This design was run with a modified .lib file in place of the original IHP SG13G2 PDK's. Gate delays, capacitances and power were changed (see the excerpt below), so these are not the results of the original IHP SG13G2. The PDK's .lef, .gds and wire RC files are unchanged.

`src/rtl/axi4l_initiator_if.sv`:
```
// AXI4-Lite channel bundle shared between a manager and its interconnect/slave.
interface axi4l_if #(
    parameter int AW = 32,
    parameter int DW = 32
);
    logic [AW-1:0]   awaddr;
    logic [2:0]      awprot;
    logic            awvalid;
    logic            awready;
    logic [DW-1:0]   wdata;
    logic [DW/8-1:0] wstrb;
    logic            wvalid;
    logic            wready;
    logic [1:0]      bresp;
    logic            bvalid;
    logic            bready;
    logic [AW-1:0]   araddr;
    logic [2:0]      arprot;
    logic            arvalid;
    logic            arready;
    logic [DW-1:0]   rdata;
    logic [1:0]      rresp;
    logic            rvalid;
    logic            rready;

    modport master (
        output awaddr, awprot, awvalid, input awready,
        output wdata, wstrb, wvalid, input wready,
        input bresp, bvalid, output bready,
        output araddr, arprot, arvalid, input arready,
        input rdata, rresp, rvalid, output rready
    );

    modport slave (
        input awaddr, awprot, awvalid, output awready,
        input wdata, wstrb, wvalid, output wready,
        output bresp, bvalid, input bready,
        input araddr, arprot, arvalid, output arready,
        output rdata, rresp, rvalid, input rready
    );
endinterface

```
`src/rtl/axi4l_initiator.sv`:
```
// Single-outstanding req/gnt/rvalid core port to AXI4-Lite manager bridge.
// Define AXI4L_INITIATOR_TIMEOUT_EN to add the response watchdog and DRAIN state.
module axi4l_initiator #(
    parameter int AW      = 32,
    parameter int DW      = 32,
    parameter int TIMEOUT = 255
) (
    input  logic            aclk,
    input  logic            areset,
    input  logic            req_i,
    output logic            gnt_o,
    input  logic            we_i,
    input  logic [DW/8-1:0] be_i,
    input  logic [AW-1:0]   addr_i,
    input  logic [DW-1:0]   wdata_i,
    output logic            rvalid_o,
    output logic [DW-1:0]   rdata_o,
    output logic            err_o,
    axi4l_if.master         axi
);

`ifdef AXI4L_INITIATOR_TIMEOUT_EN
    typedef enum logic [1:0] {IDLE, WRITE, READ, DRAIN} state_t;
    localparam int CW = (TIMEOUT > 1) ? $clog2(TIMEOUT) : 1;
    logic [CW-1:0] cnt_q, cnt_d;
    logic          dir_q, dir_d;
`else
    typedef enum logic [1:0] {IDLE, WRITE, READ} state_t;
`endif

    state_t          state_q, state_d;
    logic            awvalid_q, awvalid_d;
    logic            wvalid_q, wvalid_d;
    logic            arvalid_q, arvalid_d;
    logic [AW-1:0]   awaddr_q, awaddr_d;
    logic [DW-1:0]   wdata_q, wdata_d;
    logic [DW/8-1:0] wstrb_q, wstrb_d;
    logic [AW-1:0]   araddr_q, araddr_d;
    logic            rvalid_q, rvalid_d;
    logic [DW-1:0]   rdata_q, rdata_d;
    logic            err_q, err_d;
    logic            bready_c, rready_c;

    always_comb begin
        state_d   = state_q;
        awvalid_d = awvalid_q;
        wvalid_d  = wvalid_q;
        arvalid_d = arvalid_q;
        awaddr_d  = awaddr_q;
        wdata_d   = wdata_q;
        wstrb_d   = wstrb_q;
        araddr_d  = araddr_q;
        rvalid_d  = 1'b0;
        rdata_d   = '0;
        err_d     = 1'b0;
        gnt_o     = 1'b0;
        bready_c  = 1'b0;
        rready_c  = 1'b0;
`ifdef AXI4L_INITIATOR_TIMEOUT_EN
        cnt_d     = cnt_q;
        dir_d     = dir_q;
`endif

        // Address/data valids drop only on their own handshake, in any state.
        if (awvalid_q && axi.awready) awvalid_d = 1'b0;
        if (wvalid_q && axi.wready)   wvalid_d  = 1'b0;
        if (arvalid_q && axi.arready) arvalid_d = 1'b0;

        case (state_q)
            IDLE: begin
                gnt_o = req_i;
                if (req_i) begin
`ifdef AXI4L_INITIATOR_TIMEOUT_EN
                    cnt_d = '0;
                    dir_d = we_i;
`endif
                    if (we_i) begin
                        awaddr_d  = addr_i;
                        wdata_d   = wdata_i;
                        wstrb_d   = be_i;
                        awvalid_d = 1'b1;
                        wvalid_d  = 1'b1;
                        state_d   = WRITE;
                    end else begin
                        araddr_d  = addr_i;
                        arvalid_d = 1'b1;
                        state_d   = READ;
                    end
                end
            end
            WRITE: begin
                bready_c = 1'b1;
                if (axi.bvalid) begin
                    rvalid_d  = 1'b1;
                    err_d     = (axi.bresp != 2'b00);
                    awvalid_d = 1'b0;
                    wvalid_d  = 1'b0;
                    state_d   = IDLE;
                end
`ifdef AXI4L_INITIATOR_TIMEOUT_EN
                else if (cnt_q == CW'(TIMEOUT - 1)) begin
                    rvalid_d = 1'b1;
                    err_d    = 1'b1;
                    state_d  = DRAIN;
                end else begin
                    cnt_d = cnt_q + CW'(1);
                end
`endif
            end
            READ: begin
                rready_c = 1'b1;
                if (axi.rvalid) begin
                    rvalid_d  = 1'b1;
                    rdata_d   = axi.rdata;
                    err_d     = (axi.rresp != 2'b00);
                    arvalid_d = 1'b0;
                    state_d   = IDLE;
                end
`ifdef AXI4L_INITIATOR_TIMEOUT_EN
                else if (cnt_q == CW'(TIMEOUT - 1)) begin
                    rvalid_d = 1'b1;
                    err_d    = 1'b1;
                    state_d  = DRAIN;
                end else begin
                    cnt_d = cnt_q + CW'(1);
                end
`endif
            end
`ifdef AXI4L_INITIATOR_TIMEOUT_EN
            DRAIN: begin
                // Swallow the late response of the abandoned transaction.
                bready_c = 1'b1;
                rready_c = 1'b1;
                if (dir_q ? axi.bvalid : axi.rvalid) begin
                    awvalid_d = 1'b0;
                    wvalid_d  = 1'b0;
                    arvalid_d = 1'b0;
                    state_d   = IDLE;
                end
            end
`endif
            default: state_d = IDLE;
        endcase
    end

    always_ff @(posedge aclk or posedge areset) begin
        if (areset) begin
            state_q   <= IDLE;
            awvalid_q <= 1'b0;
            wvalid_q  <= 1'b0;
            arvalid_q <= 1'b0;
            awaddr_q  <= '0;
            wdata_q   <= '0;
            wstrb_q   <= '0;
            araddr_q  <= '0;
            rvalid_q  <= 1'b0;
            rdata_q   <= '0;
            err_q     <= 1'b0;
`ifdef AXI4L_INITIATOR_TIMEOUT_EN
            cnt_q     <= '0;
            dir_q     <= 1'b0;
`endif
        end else begin
            state_q   <= state_d;
            awvalid_q <= awvalid_d;
            wvalid_q  <= wvalid_d;
            arvalid_q <= arvalid_d;
            awaddr_q  <= awaddr_d;
            wdata_q   <= wdata_d;
            wstrb_q   <= wstrb_d;
            araddr_q  <= araddr_d;
            rvalid_q  <= rvalid_d;
            rdata_q   <= rdata_d;
            err_q     <= err_d;
`ifdef AXI4L_INITIATOR_TIMEOUT_EN
            cnt_q     <= cnt_d;
            dir_q     <= dir_d;
`endif
        end
    end

    assign axi.awaddr  = awaddr_q;
    assign axi.awprot  = 3'b000;
    assign axi.awvalid = awvalid_q;
    assign axi.wdata   = wdata_q;
    assign axi.wstrb   = wstrb_q;
    assign axi.wvalid  = wvalid_q;
    assign axi.bready  = bready_c;
    assign axi.araddr  = araddr_q;
    assign axi.arprot  = 3'b000;
    assign axi.arvalid = arvalid_q;
    assign axi.rready  = rready_c;

    assign rvalid_o = rvalid_q;
    assign rdata_o  = rdata_q;
    assign err_o    = err_q;

endmodule

```
`src/flat_wrapper.sv`:
```
// flat-port wrapper written by rule: the top's interface ports become plain ports
module axi4l_initiator_flat 
#(
    parameter int AW      = 32,
    parameter int DW      = 32,
    parameter int TIMEOUT = 255
)
  (aclk, areset, req_i, gnt_o, we_i, be_i, addr_i, wdata_i, rvalid_o, rdata_o, err_o, axi_awaddr, axi_awprot, axi_awvalid, axi_awready, axi_wdata, axi_wstrb, axi_wvalid, axi_wready, axi_bresp, axi_bvalid, axi_bready, axi_araddr, axi_arprot, axi_arvalid, axi_arready, axi_rdata, axi_rresp, axi_rvalid, axi_rready);
  axi4l_if #(.AW(AW), .DW(DW)) axi_i ();
  input  logic aclk;
  input  logic areset;
  input  logic req_i;
  output logic gnt_o;
  input  logic we_i;
  input  logic [DW/8-1:0] be_i;
  input  logic [AW-1:0] addr_i;
  input  logic [DW-1:0] wdata_i;
  output logic rvalid_o;
  output logic [DW-1:0] rdata_o;
  output logic err_o;
  output wire logic [$bits(axi_i.awaddr)-1:0] axi_awaddr;
  output wire logic [$bits(axi_i.awprot)-1:0] axi_awprot;
  output wire logic [$bits(axi_i.awvalid)-1:0] axi_awvalid;
  input wire logic [$bits(axi_i.awready)-1:0] axi_awready;
  output wire logic [$bits(axi_i.wdata)-1:0] axi_wdata;
  output wire logic [$bits(axi_i.wstrb)-1:0] axi_wstrb;
  output wire logic [$bits(axi_i.wvalid)-1:0] axi_wvalid;
  input wire logic [$bits(axi_i.wready)-1:0] axi_wready;
  input wire logic [$bits(axi_i.bresp)-1:0] axi_bresp;
  input wire logic [$bits(axi_i.bvalid)-1:0] axi_bvalid;
  output wire logic [$bits(axi_i.bready)-1:0] axi_bready;
  output wire logic [$bits(axi_i.araddr)-1:0] axi_araddr;
  output wire logic [$bits(axi_i.arprot)-1:0] axi_arprot;
  output wire logic [$bits(axi_i.arvalid)-1:0] axi_arvalid;
  input wire logic [$bits(axi_i.arready)-1:0] axi_arready;
  input wire logic [$bits(axi_i.rdata)-1:0] axi_rdata;
  input wire logic [$bits(axi_i.rresp)-1:0] axi_rresp;
  input wire logic [$bits(axi_i.rvalid)-1:0] axi_rvalid;
  output wire logic [$bits(axi_i.rready)-1:0] axi_rready;
  assign axi_awaddr = axi_i.awaddr;
  assign axi_awprot = axi_i.awprot;
  assign axi_awvalid = axi_i.awvalid;
  assign axi_i.awready = axi_awready;
  assign axi_wdata = axi_i.wdata;
  assign axi_wstrb = axi_i.wstrb;
  assign axi_wvalid = axi_i.wvalid;
  assign axi_i.wready = axi_wready;
  assign axi_i.bresp = axi_bresp;
  assign axi_i.bvalid = axi_bvalid;
  assign axi_bready = axi_i.bready;
  assign axi_araddr = axi_i.araddr;
  assign axi_arprot = axi_i.arprot;
  assign axi_arvalid = axi_i.arvalid;
  assign axi_i.arready = axi_arready;
  assign axi_i.rdata = axi_rdata;
  assign axi_i.rresp = axi_rresp;
  assign axi_i.rvalid = axi_rvalid;
  assign axi_rready = axi_i.rready;
  axi4l_initiator #(.AW(AW), .DW(DW), .TIMEOUT(TIMEOUT)) u_core (.aclk(aclk), .areset(areset), .req_i(req_i), .gnt_o(gnt_o), .we_i(we_i), .be_i(be_i), .addr_i(addr_i), .wdata_i(wdata_i), .rvalid_o(rvalid_o), .rdata_o(rdata_o), .err_o(err_o), .axi(axi_i));
endmodule
```
`config.mk`:
```
export PLATFORM = ihp-sg13g2
export DESIGN_NAME = axi4l_initiator_flat
export DESIGN_NICKNAME = d
export VERILOG_FILES = /design/src/rtl/axi4l_initiator_if.sv /design/src/rtl/axi4l_initiator.sv /design/src/flat_wrapper.sv
export SDC_FILE = /design/constraint.sdc
export NUM_CORES = 1
export LEC_CHECK = 0
export ABC_CLOCK_PERIOD_IN_PS = 7810
export BUFFER_PORTS_ARGS = -buffer_cell sg13g2_buf_2
export CORE_MARGIN = 22
export CORE_UTILIZATION = 51
export DETAILED_ROUTE_END_ITERATION = 16
export HOLD_SLACK_MARGIN = 0.02
export LIB_FILES = /design/modified/sg13g2_stdcell_typ_1p20V_25C.lib
export PLACE_DENSITY = 0.9
export SLEW_MARGIN = 30
export SYNTH_ARGS = -nofsm -noshare
export SYNTH_HDL_FRONTEND = slang
export SYNTH_SLANG_ARGS = --single-unit
```
`constraint.sdc`:
```
create_clock -name aclk -period 7.81 [get_ports aclk]
set_clock_uncertainty 0.2 [all_clocks]
set_input_delay 0.781 -clock aclk [delete_from_list [all_inputs] [get_ports aclk]]
set_output_delay 0.781 -clock aclk [all_outputs]
set_load 0.02 [all_outputs]
```
`ihp-sg13g2_excerpts/config.mk`:
```
# Excerpt of ihp-sg13g2/config.mk
# A value set with ?= is a default, which the design's own settings replace.
export DONT_USE_CELLS += \
sg13g2_lgcp_1 \
sg13g2_sighold \
sg13g2_slgcp_1 \
sg13g2_dfrbp_2
export MIN_ROUTING_LAYER    ?= Metal2
export MAX_ROUTING_LAYER    ?= Metal5
```
`ihp-sg13g2_excerpts/tech.lef`:
```
# Excerpt of ihp-sg13g2/lef/sg13g2_tech.lef
LAYER Metal1
  TYPE ROUTING ;
  DIRECTION HORIZONTAL ;
  PITCH 0.42 ;
  WIDTH 0.16 ;
END Metal1
LAYER Metal2
  TYPE ROUTING ;
  DIRECTION VERTICAL ;
  PITCH 0.48 ;
  WIDTH 0.20 ;
END Metal2
LAYER Metal3
  TYPE ROUTING ;
  DIRECTION HORIZONTAL ;
  PITCH 0.42 ;
  WIDTH 0.20 ;
END Metal3
LAYER Metal4
  TYPE ROUTING ;
  DIRECTION VERTICAL ;
  PITCH 0.48 ;
  WIDTH 0.20 ;
END Metal4
LAYER Metal5
  TYPE ROUTING ;
  DIRECTION HORIZONTAL ;
  PITCH 0.42 ;
  WIDTH 0.20 ;
END Metal5
# Excerpt of ihp-sg13g2/lef/sg13g2_stdcell.lef
SITE CoreSite
  CLASS CORE ;
  SIZE 0.48 BY 3.78 ;
END CoreSite
```
`ihp-sg13g2_excerpts/setRC.tcl`:
```
# Excerpt of ihp-sg13g2/setRC.tcl
# kohm/um and pF/um, for estimates until the routed wires are extracted.
set_layer_rc -layer Metal2 -resistance 2.53519E-03 -capacitance 1.69121E-04
set_layer_rc -layer Metal3 -resistance 1.54329E-03 -capacitance 1.82832E-04
set_layer_rc -layer Metal4 -resistance 6.31424E-04 -capacitance 1.66454E-04
set_layer_rc -layer Metal5 -resistance 6.84051E-04 -capacitance 8.57431E-05
set_wire_rc -signal -resistance 2.07259E-03 -capacitance 1.73072E-04
set_wire_rc -clock -resistance 2.48603E-03 -capacitance 1.44812E-04
```
`ihp-sg13g2_excerpts/modified/cells.lib`:
```
/* modified .lib: these are not the original PDK's values */
/* Excerpt of the modified library that the flow read. It holds, for a selection of cell families,
   the type with the most total area after synthesis of run 1. It also covers part of the worst
   setup path after synthesis of run 1. Delay tables are given for some arcs of that path, cut to
   the rows and columns near its slews and loads. Further tables are examples, with their first few
   index points only. Other cells, attributes and tables are omitted. */
/* /design/modified/sg13g2_stdcell_typ_1p20V_25C.lib (modified) */
library (sg13g2_stdcell_typ_1p20V_25C) {
  delay_model : table_lookup;
  capacitive_load_unit (1,pf);
  leakage_power_unit : "1pW";
  time_unit : "1ns";
  voltage_unit : "1V";
  input_threshold_pct_fall : 50;
  input_threshold_pct_rise : 50;
  nom_voltage : 1.2;
  output_threshold_pct_fall : 50;
  output_threshold_pct_rise : 50;
  slew_lower_threshold_pct_fall : 20;
  slew_lower_threshold_pct_rise : 20;
  slew_upper_threshold_pct_fall : 80;
  slew_upper_threshold_pct_rise : 80;
  power_lut_template (POWER_7x7ds1) {
    variable_1 : input_transition_time;
    variable_2 : total_output_net_capacitance;
  }
  lu_table_template (TIMING_DELAY_7x7ds1) {
    variable_1 : input_net_transition;
    variable_2 : total_output_net_capacitance;
  }
  power_lut_template (passive_POWER_7x1ds1) {
    variable_1 : input_transition_time;
  }
  cell (sg13g2_a21o_1) {
    area : 12.7008;
    cell_leakage_power : 91.8117;
    pin (X) {
      direction : "output";
      function : "((A1*A2)+B1)";
      max_capacitance : 0.3;
      timing () {
        related_pin : "A1";
        timing_sense : positive_unate;
        timing_type : combinational;
        cell_rise (TIMING_DELAY_7x7ds1) {
          index_1 ("0.0186, 0.0966, 0.174");
          index_2 ("0.001, 0.0234, 0.039");
          values ( \
            "0.0904609, 0.169635, 0.21893", \
            "0.13064, 0.209954, 0.259225", \
            "0.159115, 0.239687, 0.288996" \
          );
        }
      }
    }
    pin (A1) {
      direction : "input";
      capacitance : 0.00290781;
    }
    pin (A2) {
      direction : "input";
      capacitance : 0.00300385;
    }
    pin (B1) {
      direction : "input";
      capacitance : 0.00281584;
    }
  }
  cell (sg13g2_and2_1) {
    area : 9.072;
    cell_leakage_power : 77.0616;
    pin (X) {
      direction : "output";
      function : "(A*B)";
      max_capacitance : 0.3;
      timing () {
        related_pin : "A";
        timing_sense : positive_unate;
        timing_type : combinational;
        cell_rise (TIMING_DELAY_7x7ds1) {
          index_1 ("0.0186, 0.0966, 0.174");
          index_2 ("0.001, 0.0234, 0.039");
          values ( \
            "0.0881757, 0.179659, 0.237784", \
            "0.130988, 0.223766, 0.28179", \
            "0.159083, 0.252959, 0.311284" \
          );
        }
      }
      internal_power () {
        related_pin : "B";
        rise_power (POWER_7x7ds1) {
          index_1 ("0.0186, 0.0966");
          index_2 ("0.001, 0.0234, 0.039");
          values ( \
            "0.00754897, 0.00793777, 0.00794004", \
            "0.0073108, 0.00765885, 0.00775191" \
          );
        }
      }
    }
    pin (A) {
      direction : "input";
      capacitance : 0.00200862;
    }
    pin (B) {
      direction : "input";
      capacitance : 0.00200353;
    }
  }
  cell (sg13g2_buf_8) {
    area : 23.5872;
    cell_leakage_power : 284.003;
    pin (X) {
      direction : "output";
      function : "A";
      max_capacitance : 2.4;
      timing () {
        related_pin : "A";
        timing_sense : positive_unate;
        timing_type : combinational;
        cell_rise (TIMING_DELAY_7x7ds1) {
          index_1 ("0.0186, 0.0966, 0.174");
          index_2 ("0.001, 0.1872");
          values ( \
            "0.0480485, 0.110691", \
            "0.0805635, 0.144218", \
            "0.101717, 0.16706" \
          );
        }
      }
    }
    pin (A) {
      direction : "input";
      capacitance : 0.00796618;
    }
  }
  cell (sg13g2_dfrbpq_1) {
    area : 48.9888;
    cell_leakage_power : 224.627;
    pin (Q) {
      direction : "output";
      function : "IQ";
      max_capacitance : 0.3;
      timing () {
        related_pin : "CLK";
        timing_sense : non_unate;
        timing_type : rising_edge;
        cell_rise (TIMING_DELAY_7x7ds1) {
          index_1 ("0.0186, 0.0966");
          index_2 ("0.001, 0.0234");
          values ( \
            "0.134428, 0.190538", \
            "0.166739, 0.223344" \
          );
        }
      }
    }
    pin (CLK) {
      direction : "input";
      capacitance : 0.00312974;
      internal_power () {
        rise_power (passive_POWER_7x1ds1) {
          index_1 ("0.0186, 0.0966, 0.174");
          values ( \
            "0.013919, 0.0134322, 0.0134655" \
          );
        }
      }
    }
    pin (D) {
      direction : "input";
      capacitance : 0.00160417;
    }
    pin (RESET_B) {
      direction : "input";
      capacitance : 0.00574793;
    }
    ff (IQ,IQN) {
      clear : "RESET_B'";
      clocked_on : "CLK";
      next_state : "D";
    }
  }
  cell (sg13g2_inv_1) {
    area : 5.4432;
    cell_leakage_power : 31.5016;
    pin (Y) {
      direction : "output";
      function : "!(A)";
      max_capacitance : 0.3;
      timing () {
        related_pin : "A";
        timing_sense : negative_unate;
        timing_type : combinational;
        cell_rise (TIMING_DELAY_7x7ds1) {
          index_1 ("0.0186, 0.0966");
          index_2 ("0.001, 0.0234");
          values ( \
            "0.0234438, 0.0967825", \
            "0.0454101, 0.145212" \
          );
        }
      }
    }
    pin (A) {
      direction : "input";
      capacitance : 0.00272408;
    }
  }
  cell (sg13g2_mux2_1) {
    area : 18.144;
    cell_leakage_power : 98.5356;
    pin (X) {
      direction : "output";
      function : "(!S*A0)+(S*A1)";
      max_capacitance : 0.3;
      timing () {
        related_pin : "A0";
        timing_sense : positive_unate;
        timing_type : combinational;
        cell_rise (TIMING_DELAY_7x7ds1) {
          index_1 ("0.0186, 0.0966");
          index_2 ("0.001, 0.0234, 0.039");
          values ( \
            "0.0723191, 0.136964, 0.177597", \
            "0.104828, 0.169777, 0.210499" \
          );
        }
      }
      internal_power () {
        related_pin : "S";
        rise_power (POWER_7x7ds1) {
          index_1 ("0.0186, 0.0966");
          index_2 ("0.001, 0.0234, 0.039");
          values ( \
            "0.0145228, 0.0151318, 0.0151758", \
            "0.0143767, 0.0149548, 0.0150482" \
          );
        }
      }
    }
    pin (A0) {
      direction : "input";
      capacitance : 0.00272494;
    }
    pin (A1) {
      direction : "input";
      capacitance : 0.00282692;
    }
    pin (S) {
      direction : "input";
      capacitance : 0.0049493;
    }
  }
  cell (sg13g2_nand2b_1) {
    area : 9.072;
    cell_leakage_power : 51.4472;
    pin (Y) {
      direction : "output";
      function : "!(!A_N*B)";
      max_capacitance : 0.3;
      timing () {
        related_pin : "A_N";
        timing_sense : positive_unate;
        timing_type : combinational;
        cell_rise (TIMING_DELAY_7x7ds1) {
          index_1 ("0.0186, 0.0966, 0.174");
          index_2 ("0.001, 0.0234, 0.039");
          values ( \
            "0.0437555, 0.0987529, 0.135311", \
            "0.0717705, 0.127247, 0.163962", \
            "0.089439, 0.145423, 0.18208" \
          );
        }
      }
    }
    pin (A_N) {
      direction : "input";
      capacitance : 0.00172648;
    }
    pin (B) {
      direction : "input";
      capacitance : 0.00232953;
    }
  }
  cell (sg13g2_nor2b_1) {
    area : 9.072;
    cell_leakage_power : 69.0367;
    pin (Y) {
      direction : "output";
      function : "!(A+!B_N)";
      max_capacitance : 0.3;
      timing () {
        related_pin : "A";
        timing_sense : negative_unate;
        timing_type : combinational;
        cell_rise (TIMING_DELAY_7x7ds1) {
          index_1 ("0.0186, 0.0966, 0.174");
          index_2 ("0.001, 0.0234, 0.039");
          values ( \
            "0.0324962, 0.154641, 0.237596", \
            "0.0535938, 0.187091, 0.270152", \
            "0.064967, 0.217858, 0.302228" \
          );
        }
      }
    }
    pin (A) {
      direction : "input";
      capacitance : 0.00248496;
    }
    pin (B_N) {
      direction : "input";
      capacitance : 0.00192604;
    }
  }
  cell (sg13g2_o21ai_1) {
    area : 9.072;
    cell_leakage_power : 82.316;
    pin (Y) {
      direction : "output";
      function : "!((A1+A2)*B1)";
      max_capacitance : 0.3;
      timing () {
        related_pin : "A1";
        timing_sense : negative_unate;
        timing_type : combinational;
        cell_rise (TIMING_DELAY_7x7ds1) {
          index_1 ("0.0186, 0.0966, 0.174");
          index_2 ("0.001, 0.0234, 0.039");
          values ( \
            "0.078873, 0.26388, 0.390561", \
            "0.112511, 0.302118, 0.429133", \
            "0.134383, 0.334843, 0.462323" \
          );
        }
      }
    }
    pin (A1) {
      direction : "input";
      capacitance : 0.00367499;
    }
    pin (A2) {
      direction : "input";
      capacitance : 0.00364125;
    }
    pin (B1) {
      direction : "input";
      capacitance : 0.0034985;
    }
  }
  cell (sg13g2_or2_1) {
    area : 9.072;
    cell_leakage_power : 54.0006;
    pin (X) {
      direction : "output";
      function : "(A+B)";
      max_capacitance : 0.3;
      timing () {
        related_pin : "A";
        timing_sense : positive_unate;
        timing_type : combinational;
        cell_rise (TIMING_DELAY_7x7ds1) {
          index_1 ("0.0186, 0.0966, 0.174");
          index_2 ("0.001, 0.0234, 0.039");
          values ( \
            "0.049039, 0.106437, 0.144223", \
            "0.0813714, 0.139224, 0.177057", \
            "0.102222, 0.160832, 0.198629" \
          );
        }
      }
    }
    pin (A) {
      direction : "input";
      capacitance : 0.00199969;
    }
    pin (B) {
      direction : "input";
      capacitance : 0.00186067;
    }
  }
  cell (sg13g2_tielo) {
    area : 7.2576;
    cell_leakage_power : 24.2962;
    pin (L_LO) {
      direction : "output";
      function : "0";
    }
  }
}
```
# results with the modified .lib
# Cells and area after synthesis of run 1, for the excerpt's cell types

Instances and area:

| library cell     | number | area of all instances (sq um) |
|---|---|---|
| dfrbpq_1         | 139    | 6809.4 |
| mux2_1           | 100    | 1814.4 |
| and2_1           | 34     | 308.4 |
| buf_8            | 6      | 141.5 |
| nand2b_1         | 3      | 27.2 |
| nor2b_1          | 3      | 27.2 |
| o21ai_1          | 3      | 27.2 |
| a21o_1           | 2      | 25.4 |
| inv_1            | 2      | 10.9 |
| or2_1            | 1      | 9.1 |
| tielo            | 1      | 7.3 |
| other types (10) | 25     | 272.2 |
| total            | 319    | 9480.2 |

# Slew, load and delay along the worst setup path after synthesis of run 1

Ideal clock, no wire load.

Path kind: input-to-output
Arrival at the input port: 0.7810 ns

Arcs:

| library cell | arc  | transitions | slew at the input (ns) | load (pF) | cell delay (ns) | output arrival (ns) |
|---|---|---|---|---|---|---|
| and2_1       | A->X | rise->rise  | 0.0000                 | 0.0200    | 0.1553          | 0.9363 |

Arrival: 0.9363 ns
Required time: 6.8290 ns
Path slack: 5.8927 ns

# results with the modified .lib
==> results of run 1 <==
-- flip-flops by register name, indices dropped and copies added (netlist names) --
signal,cells
u_core.rvalid_o,1
u_core.state_q,2
u_core.rdata_o,32
u_core.axi.wvalid,1
u_core.axi.awvalid,1
u_core.axi.araddr,32
u_core.axi.arvalid,1
u_core.err_o,1
u_core.axi.wdata,32
u_core.axi.wstrb,4
u_core.axi.awaddr,32
-- path summary, 6_finish.rpt --
path                                               startpoint                                end  slack [ns]  cells past startpoint
worst max-delay path                                    req_i                              gnt_o        5.79                      3
worst min register to register   u_core.axi.arvalid$_DFF_PP0_       u_core.axi.arvalid$_DFF_PP0_        0.07                      2
max in group asynchronous                              areset    u_core.axi.wdata[6]$_DFFE_PP0P_        6.12                      6
worst max register to register  u_core.state_q[0]$_DFFE_PP0P_  u_core.axi.araddr[21]$_DFFE_PP0P_        6.09                      7
worst min-delay path             u_core.axi.arvalid$_DFF_PP0_       u_core.axi.arvalid$_DFF_PP0_        0.07                      2
min in group asynchronous                              areset       u_core.rdata_o[15]$_DFF_PP0_        0.66                      3
-- cell type report --
| class | count | area, um2 | area share |
|---|---|---|---|
| flip-flops and latches | 139 | 6810 | 0.533 |
| repair buffers | 292 | 2580 | 0.202 |
| multi-input cells | 155 | 2330 | 0.182 |
| clock buffers | 60 | 1020 | 0.0795 |
| tie cells | 6 | 43.5 | 0.00341 |
| inverters | 2 | 10.9 | 0.000852 |
-- where the power goes --
group	switching (uW)	total (uW)	internal, uW
Combinational	221	487	266
Clock	207	600	393
Sequential	63.8	1570	1500
-- cell usage in the layout, fill, tap and decap left out, drive strengths merged --
cell and count:
a21o 2, and2 34, and3 1, buf 352, dfrbpq 139, inv 2
mux2 100, nand2 2, nand2b 3, nand3 2, nand3b 1, nor2 2
nor2b 4, o21ai 3, or2 1, tielo 6
-- routing by layer --
layer	track usage	routed length, um	up-vias
Metal1	-	-	1852
Metal2	0.234	12600	1648
Metal3	0.148	10200	16
Metal4	0	92	0
Metal5	0	0	-
-- worst register-to-register path: cells and delay by family (launching register included) --
family / cells / stage delay, ns
flops: 1 / 0.17
mux: 1 / 0.16
simple gates: 2 / 0.33
buf+inv: 4 / 0.74
-- through the flow --
stage / hold slack [ns] / cells / total power (uW) / setup WS (ns)
5_1_grt: 0.0853 / 654 / 2740 / 5.78
3_3_place_gp: 0.0606 / 594 / 2050 / 5.56
6_report: 0.0749 / 654 / 2660 / 5.79
4_1_cts: 0.0771 / 654 / 2670 / 5.79
2_1_floorplan: 0.0987 / 324 / 1870 / 3.68
3_5_place_dp: 0.0708 / 594 / 2070 / 5.50
-- cell families (layout without fill, tap and decap cells) --
logic type,count (synthesis),count (layout)
AND/OR/NAND/NOR,50,50
other,1,6
buffers and inverters,24,354
AO/OA/AOI/OAI,5,5
flip-flops,139,139
multiplexers,100,100
==> run_results.csv, run 1 <==
group,metric,value,unit
outcome,status,"complete, but fails checks",
outcome,violations,"fanout limit",
synth,syn_area,9480,um2
placed_design,place_area,11800,um2
sta,fmaxAchievable,495,MHz
clock_network,ctsResizeCount,0,
critical_path,required,6.83,ns
final_layout,nets,758,
flow_run,maxCapViolCount,0,
critical_path,critical_path_buf_inv_count,2,
clock_network,numCtsBuffers,49,
drt,wire_per_inst,34.9,um
synth,yosys.area_share.simple,0.0486,
floorplanning,rows,35,
critical_path,crit_top_cell,"buf_2",
drt,firstDrtPassIters,4,
critical_path,crit_path_end_kind,"output port",
critical_path,path_cells,"buf_2 -> and2_1 -> buf_2",
sta,min_period,2.02,ns
clock_network,clk_pin_slew,0.03,ns
global_routing,antenna_found_initial,0,
final_layout,n_antenna_cell,0,
clock_network,root_buffer,"buf_4",
clock_network,clock_sinks,139,
final_layout,areaGrowthSynthToFinish,34.9,%
drt,drt-vias-per-instance,5.38,
critical_path,path_delay_family,"buffers and inverters",
clock_network,cts_setup_buffers,0,
synth,synth_common_cells,"139 x dfrbpq_1, 100 x mux2_1, 34 x and2_1",
critical_path,cpPeakStageDelay,0.11,ns
floorplanning,coreArea,18000,um2
synth,ys_top_cells_by_area,"dfrbpq_1 72%, mux2_1 19%, and2_1 3.3%",
critical_path,cp_slowest_cell,"and2_1",
clock_network,h-tree-depth,5,
synth,synth_top_area_cell,"dfrbpq_1",
sta,drv_fanout,1,
synth,synth_most_common_cell,"dfrbpq_1",
power,leakage,0.184,uW
synth,synth-xor-area-share,0,
synth,synth_comb_area_leader,"multiplexers",
floorplanning,die_x,180,um
sta,fin_crit_sh,0.258,
sta,final.setup.tns,0,ns
clock_network,cts_tree,"built",
synth,synth_seq_area_share,0.718,
power,peakVddDrop,3.15,mV
placed_design,gp_congestion,0.623,
global_routing,grt_start_max_net_pins,17,
final_layout,drive_gt1_frac,0.480,
drt,vias,3516,
power,power_density,208,nW/um2
synth,synth_mux_area_frac,0.191,
synth,synth_flop_cell,"dfrbpq_1",
critical_path,start_kind,"input pin",
sta,rsz0062_at_grt,"no",
synth,yosysWarnings,1,
global_routing,grt_overflow_total,0,
synth,synth_compound_area_frac,0.00555,
floorplanning,num_tap_cells,0,
placed_design,place_hpwl,18500,um
synth,synth_top_area_share,0.718,
synth,avgSynthCellArea,29.7,um2
drt,drc,0,
sta,worst_slew_pin_slew,0.234,ns
floorplanning,dieArea,32500,um2
floorplanning,initial_core_util,0.528,
final_layout,nFillCells,742,
synth,syn-instance-count,319,
sta,max_slew_margin,0.907,
synth,ys_types,21,
drt,drt-total-wl,22800,um
placed_design,port_buffers,252,
global_routing,grt_pass1_vias,3999,
sta,finalHoldViolCount,0,
critical_path,cp_max_fo,4,
global_routing,grt_usage,0.0930,
sta,finalMaxSlewViolations,0,
clock_network,clk_latency,0.35,ns
drt,drtAntennaViolNets,0,
critical_path,cp.arrival,1.04,ns
drt,drt_iter0_drc,148,
floorplanning,die_h,180,um
sta,setup_violations,0,
synth,ys_seq_elements,139,
clock_network,clockBufferDepth,3,
floorplanning,pin_count,259,
final_layout,finalInstanceArea,12800,um2
hold_path,hold_class,"reg2reg",
global_routing,grt_pass1_wl,33300,um
critical_path,criticalPathCategory,"in2out",
final_layout,finish.utilization,0.711,
clock_network,postCtsHoldBufs,0,
No activity file was read; power rests on OpenSTA's default activity.
==> run 2, diff against run 1 <==
- ABC_CLOCK_PERIOD_IN_PS: 7810 -> 2000
- CORE_UTILIZATION: 51 -> 48
- PLACE_DENSITY: 0.9 -> 0.85
- clock period: 7.81 -> 2 ns (I/O delays scaled with it)
# results with the modified .lib
==> run 2 against run 1 <==
Compared with the run above:
- the flow still finishes with violations (fanout limit)
- clock power grew to 6.5 times the previous value
- routed wire length grew 27%
- count of clock-buffer cells in the layout is the same
- hold slack lost 0.016 ns
- cell count grew 18%
- critical path depth grew 2
- power grew to 4.6 times the previous value
- register-to-register slack lost 5.6 ns
- sequential share of layout area shrank 8.8 points
- critical path type is now reg2reg
- critical endpoint is now u_core.axi.arvalid$_DFF_PP0_
==> run_results.csv, run 2 (synthesis gave the netlist of run 1 again) <==
group,metric,value,unit
outcome,status,"complete, but fails checks",
outcome,violations,"fanout limit",
power,power_density,794,nW/um2
placed_design,gp_congestion,0.622,
clock_network,numCtsBuffers,49,
power,power_frac_comb,0.175,
final_layout,layout_commonest_cell,"buf_2",
floorplanning,die_x,185,um
floorplanning,pin_count,259,
sta,worst_slew_pin_slew,0.334,ns
critical_path,crit_path_end_kind,"flip-flop",
floorplanning,die_h,185,um
drt,drtAntennaViolNets,0,
sta,max_slew_margin,0.867,
clock_network,root_buffer,"buf_8",
floorplanning,coreArea,19100,um2
floorplanning,rows,36,
power,leakage,0.179,uW
clock_network,clk_latency,0.29,ns
sta,finalMaxSlewViolations,0,
critical_path,cp_max_fo,8,
clock_network,clock_sinks,139,
critical_path,criticalPathCategory,"reg2reg",
drt,drt-total-wl,29100,um
global_routing,grt_pass1_wl,40900,um
floorplanning,dieArea,34100,um2
power,p_switching,2250,uW
clock_network,h-tree-depth,5,
sta,fin_crit_sh,0.746,
power,switching_share,0.185,
drt,wire_per_inst,37.6,um
floorplanning,initial_core_util,0.497,
global_routing,grt_pass1_vias,4643,
sta,timing.hold.ws,0.0584,ns
drt,vias,4387,
final_layout,drive_gt1_frac,0.411,
critical_path,required,1.99,ns
sta,final.setup.tns,0,ns
power,clock_power_share,0.320,
final_layout,n_antenna_cell,0,
floorplanning,num_tap_cells,0,
drt,drc,0,
clock_network,clockBufferDepth,3,
flow_run,maxCapViolCount,0,
global_routing,grt_usage,0.113,
sta,fmaxAchievable,671,MHz
global_routing,antenna_found_initial,0,
sta,min_period,1.49,ns
clock_network,clk_pin_slew,0.02,ns
global_routing,grt_overflow_total,0,
sta,finalHoldViolCount,0,
clock_network,cts_tree,"built",
sta,drv_fanout,1,
sta,setup_violations,0,
power,p_int,9910,uW
clock_network,ctsResizeCount,0,
sta,rsz0062_at_grt,"no",
drt,drt_iter0_drc,243,
critical_path,r2r_slack,0.51,ns
global_routing,grt_start_max_net_pins,17,
power,seqPwrFrac,0.505,
placed_design,port_buffers,252,
final_layout,nets,877,
critical_path,start_kind,"flip-flop",
hold_path,hold_class,"in2reg",
power,peakVddDrop,7.23,mV
final_layout,areaGrowthSynthToFinish,61.7,%
drt,firstDrtPassIters,4,
drt,drt-vias-per-instance,5.68,
final_layout,nFillCells,581,
critical_path,cp.arrival,1.49,ns
placed_design,place_hpwl,18600,um
final_layout,final_cell_mix,"255 x buf_2, 139 x dfrbpq_1, 113 x dlygate4sd3_1",
[run 2: cell count changes in the layout (fill, tap and decap cells not counted), sizes merged]
cell,previous run,this run
buf,352,358
dlygate4sd3,0,113
[run 2: path summary, 6_finish.rpt]
path	depth (start not counted)	endpoint	start
min in group asynchronous	3	u_core.rdata_o[20]$_DFF_PP0_	areset
max in group asynchronous	6	u_core.axi.araddr[4]$_DFFE_PP0P_	areset
worst max-delay path	5	u_core.axi.arvalid$_DFF_PP0_	u_core.state_q[1]$_DFFE_PP0P_
worst max register to register	5	u_core.axi.arvalid$_DFF_PP0_	u_core.state_q[1]$_DFFE_PP0P_
worst min-delay path	3	u_core.state_q[1]$_DFFE_PP0P_	req_i
worst min register to register	1	u_core.axi.awaddr[21]$_DFFE_PP0P_	u_core.axi.awaddr[21]$_DFFE_PP0P_
[run 2: metrics by stage]
stage          std cells  total power [uW]  instance area (um2)  utilization  setup WS, ns
2_1_floorplan        324              7240                 9520            -         0.656
3_3_place_gp         600              8030                11800        0.620         0.754
3_5_place_dp         600              8090                11800        0.620         0.683
4_1_cts              773             12100                15300        0.804         0.573
5_1_grt              773             12500                15300        0.804         0.439
6_report             773             12200                15300        0.804         0.509
[run 2: what timing repair did]
action / 4_1_cts / 5_1_grt
setup buffers: 0 / 0
endpoints found under the setup margin: 0 / 0
endpoints found under the hold margin: 140 / 0
hold buffers: 113 / 0
[run 2: area by class of cell]
class / count / area [um2] / share of cell area
inverters: 2 / 16.3 / 0.00107
tie cells: 6 / 43.5 / 0.00284
multi-input cells: 155 / 2330 / 0.152
flip-flops and latches: 139 / 6810 / 0.444
clock buffers: 60 / 1660 / 0.109
repair buffers: 411 / 4470 / 0.292
[run 2: routing by layer]
metal | wire [um] | vias to the layer above | share of wire | global-route usage
Metal3 | 11300 | 156 | 0.39 | 0.151
Metal5 | 0 | - | 0 | 0
Metal2 | 16500 | 2131 | 0.57 | 0.312
Metal4 | 1290 | 0 | 0.044 | 0.0122
Metal1 | - | 2100 | - | -
[run 2: power by group through the flow]
| stage | logic (uW) | registers [uW] | clock network (uW) |
|---|---|---|---|
| floorplan | 737 | 6500 | 0 |
| global placement | 1890 | 6140 | 0 |
| detailed placement | 1930 | 6150 | 0 |
| CTS | 2100 | 6130 | 3880 |
| global route | 2230 | 6200 | 4040 |
| finish | 2130 | 6150 | 3890 |
[run 2: worst max-delay path, cell delays in order, from the launching register on]
cell,delay (ns)
dfrbpq_1,0.17
nor2b_2,0.16
and2_1,0.27
buf_1,0.17
o21ai_1,0.10
dlygate4sd3_1,0.33
==> run 3, diff against run 2 <==
- ABC_CLOCK_PERIOD_IN_PS: 2000 -> 1210
- CORE_UTILIZATION: 48 -> 43
- PLACE_DENSITY: 0.85 -> 0.81
- clock period: 2 -> 1.21 ns (I/O delays scaled with it)
# results with the modified .lib
==> run 3 against run 2 <==
Compared with the run above:
- the flow still finishes with violations (fanout limit)
- combinational power increased by 65%
- register-to-register slack worse by 0.45 ns
- power increased by 65%
- cell count up 0.65%
- via count down 3.0%
- sequential power rose by 64%
- critical path depth unchanged
- global-route usage shrank 1.7 points
==> run_results.csv, run 3 (synthesis gave the netlist of run 1 again) <==
group,metric,value,unit
critical_path,criticalPathCategory,"reg2reg",
outcome,status,"complete, but fails checks",
final_layout,finish.utilization,0.707,
placed_design,port_buffers,252,
power,seqPwrFrac,0.506,
sta,rsz0062_at_grt,"no",
sta,worst_slew_pin_slew,0.230,ns
final_layout,n_antenna_cell,0,
clock_network,h-tree-depth,5,
drt,drt_iter0_drc,225,
critical_path,required,1.21,ns
global_routing,antenna_found_initial,0,
sta,drv_fanout,1,
floorplanning,dieArea,37000,um2
global_routing,grt_start_max_net_pins,17,
clock_network,cts_setup_buffers,0,
final_layout,layout_commonest_cell,"buf_2",
final_layout,final_cell_mix,"260 x buf_2, 139 x dfrbpq_1, 114 x dlygate4sd3_1",
floorplanning,die_h,192,um
outcome,violations,"fanout limit",
clock_network,numCtsBuffers,49,
power,p_switching,3620,uW
drt,drc,0,
final_layout,finalInstanceArea,15500,um2
critical_path,cp.arrival,1.15,ns
sta,setup_violations,0,
power,power_density,1290,nW/um2
drt,vias,4257,
clock_network,cts_tree,"built",
final_layout,drive_gt1_frac,0.428,
clock_network,root_buffer,"buf_8",
drt,drt-vias-per-instance,5.47,
sta,max_slew_margin,0.908,
floorplanning,rows,39,
power,power_frac_comb,0.176,
global_routing,grt_pass1_wl,38400,um
final_layout,nets,882,
final_layout,seqCellArea,6810,um2
hold_path,hold_class,"reg2reg",
clock_network,clk_latency,0.29,ns
placed_design,post-place-cells,604,
sta,final.setup.tns,0,ns
final_layout,multi_input_area,2330,um2
power,p_int,16400,uW
floorplanning,coreArea,21900,um2
sta,min_period,1.15,ns
floorplanning,die_x,192,um
power,switching_share,0.181,
sta,fmaxAchievable,871,MHz
floorplanning,num_tap_cells,0,
flow_run,maxCapViolCount,0,
global_routing,grt_overflow_total,0,
critical_path,crit_path_end_kind,"flip-flop",
power,clock_power_share,0.319,
power,peakVddDrop,10.2,mV
final_layout,nFillCells,820,
clock_network,clockBufferDepth,3,
clock_network,clock_sinks,139,
power,leakage,0.247,uW
sta,finalHoldViolCount,0,
drt,firstDrtPassIters,4,
critical_path,cp_max_fo,4,
drt,drt-total-wl,26700,um
global_routing,grt_pass1_vias,4503,
sta,finalMaxSlewViolations,0,
global_routing,grt_usage,0.0959,
final_layout,areaGrowthSynthToFinish,63.2,%
placed_design,place_area,11900,um2
drt,drtAntennaViolNets,0,
drt,wire_per_inst,34.4,um
critical_path,start_kind,"flip-flop",
sta,fin_crit_sh,0.949,
clock_network,clk_pin_slew,0.02,ns
floorplanning,initial_core_util,0.434,
placed_design,place_hpwl,18100,um
final_layout,fin_cells,778,
floorplanning,pin_count,259,
placed_design,gp_congestion,0.609,
## run 3: per-stage QoR
step                      hold slack (ns)  total power [uW]  setup slack [ns]
final                              0.0750             20000            0.0614
after global routing               0.0479             20600            0.0206
after CTS                          0.0772             20000            0.0358
after detailed placement           0.0713             13400            0.0620
after global placement             0.0681             13300             0.117
after floorplan                   0.00658             12000             0.197
## run 3: final cells by class
cell class	instances	share of cell area
clock buffer	60	0.108
tie	6	0.00281
inverter	2	0.00152
timing repair buffer	416	0.297
sequential	139	0.440
multi-input combinational	155	0.151
## run 3: final timing paths
| kind | from | endpoint | cells after the start | slack [ns] |
|---|---|---|---|---|
| min reg2reg | u_core.axi.wdata[27]$_DFFE_PP0P_ | u_core.axi.wdata[27]$_DFFE_PP0P_ | 1 | 0.07 |
| max reg2reg | u_core.state_q[0]$_DFFE_PP0P_ | u_core.axi.wdata[1]$_DFFE_PP0P_ | 5 | 0.06 |
| max | u_core.state_q[0]$_DFFE_PP0P_ | u_core.axi.wdata[1]$_DFFE_PP0P_ | 5 | 0.06 |
| min | u_core.axi.wdata[27]$_DFFE_PP0P_ | u_core.axi.wdata[27]$_DFFE_PP0P_ | 1 | 0.07 |
| max in group asynchronous | areset | u_core.axi.wdata[8]$_DFFE_PP0P_ | 5 | 0.27 |
| min in group asynchronous | areset | u_core.rvalid_o$_DFF_PP0_ | 4 | 0.23 |
## run 3: what timing repair did
item / CTS / global route
hold buffers: 114 / 0
endpoints found under the setup margin: 0 / 1
resized for setup: 0 / 1
hold endpoints to repair: 154 / 0
## run 3: power groups by stage
stage                     Sequential, uW  Clock [uW]  Combinational, uW
after CTS                          10100        6430               3500
after global routing               10200        6670               3700
final                              10100        6380               3520
after detailed placement           10200           0               3230
after floorplan                    10700           0               1220
after global placement             10100           0               3180
## run 3: routing by layer
metal / GRT usage / up-vias / wire length [um]
Metal1: - / 2109 / -
Metal2: 0.267 / 2027 / 15400
Metal3: 0.132 / 117 / 10400
Metal4: 0.00184 / 4 / 907
Metal5: 0 / - / 11
## run 3: critical path, cell delays in order (launching register included)
cell	delay [ns]
dfrbpq_1	0.17
nor2_2	0.08
nand3_1	0.10
buf_4	0.09
mux2_1	0.11
dlygate4sd3_1	0.32
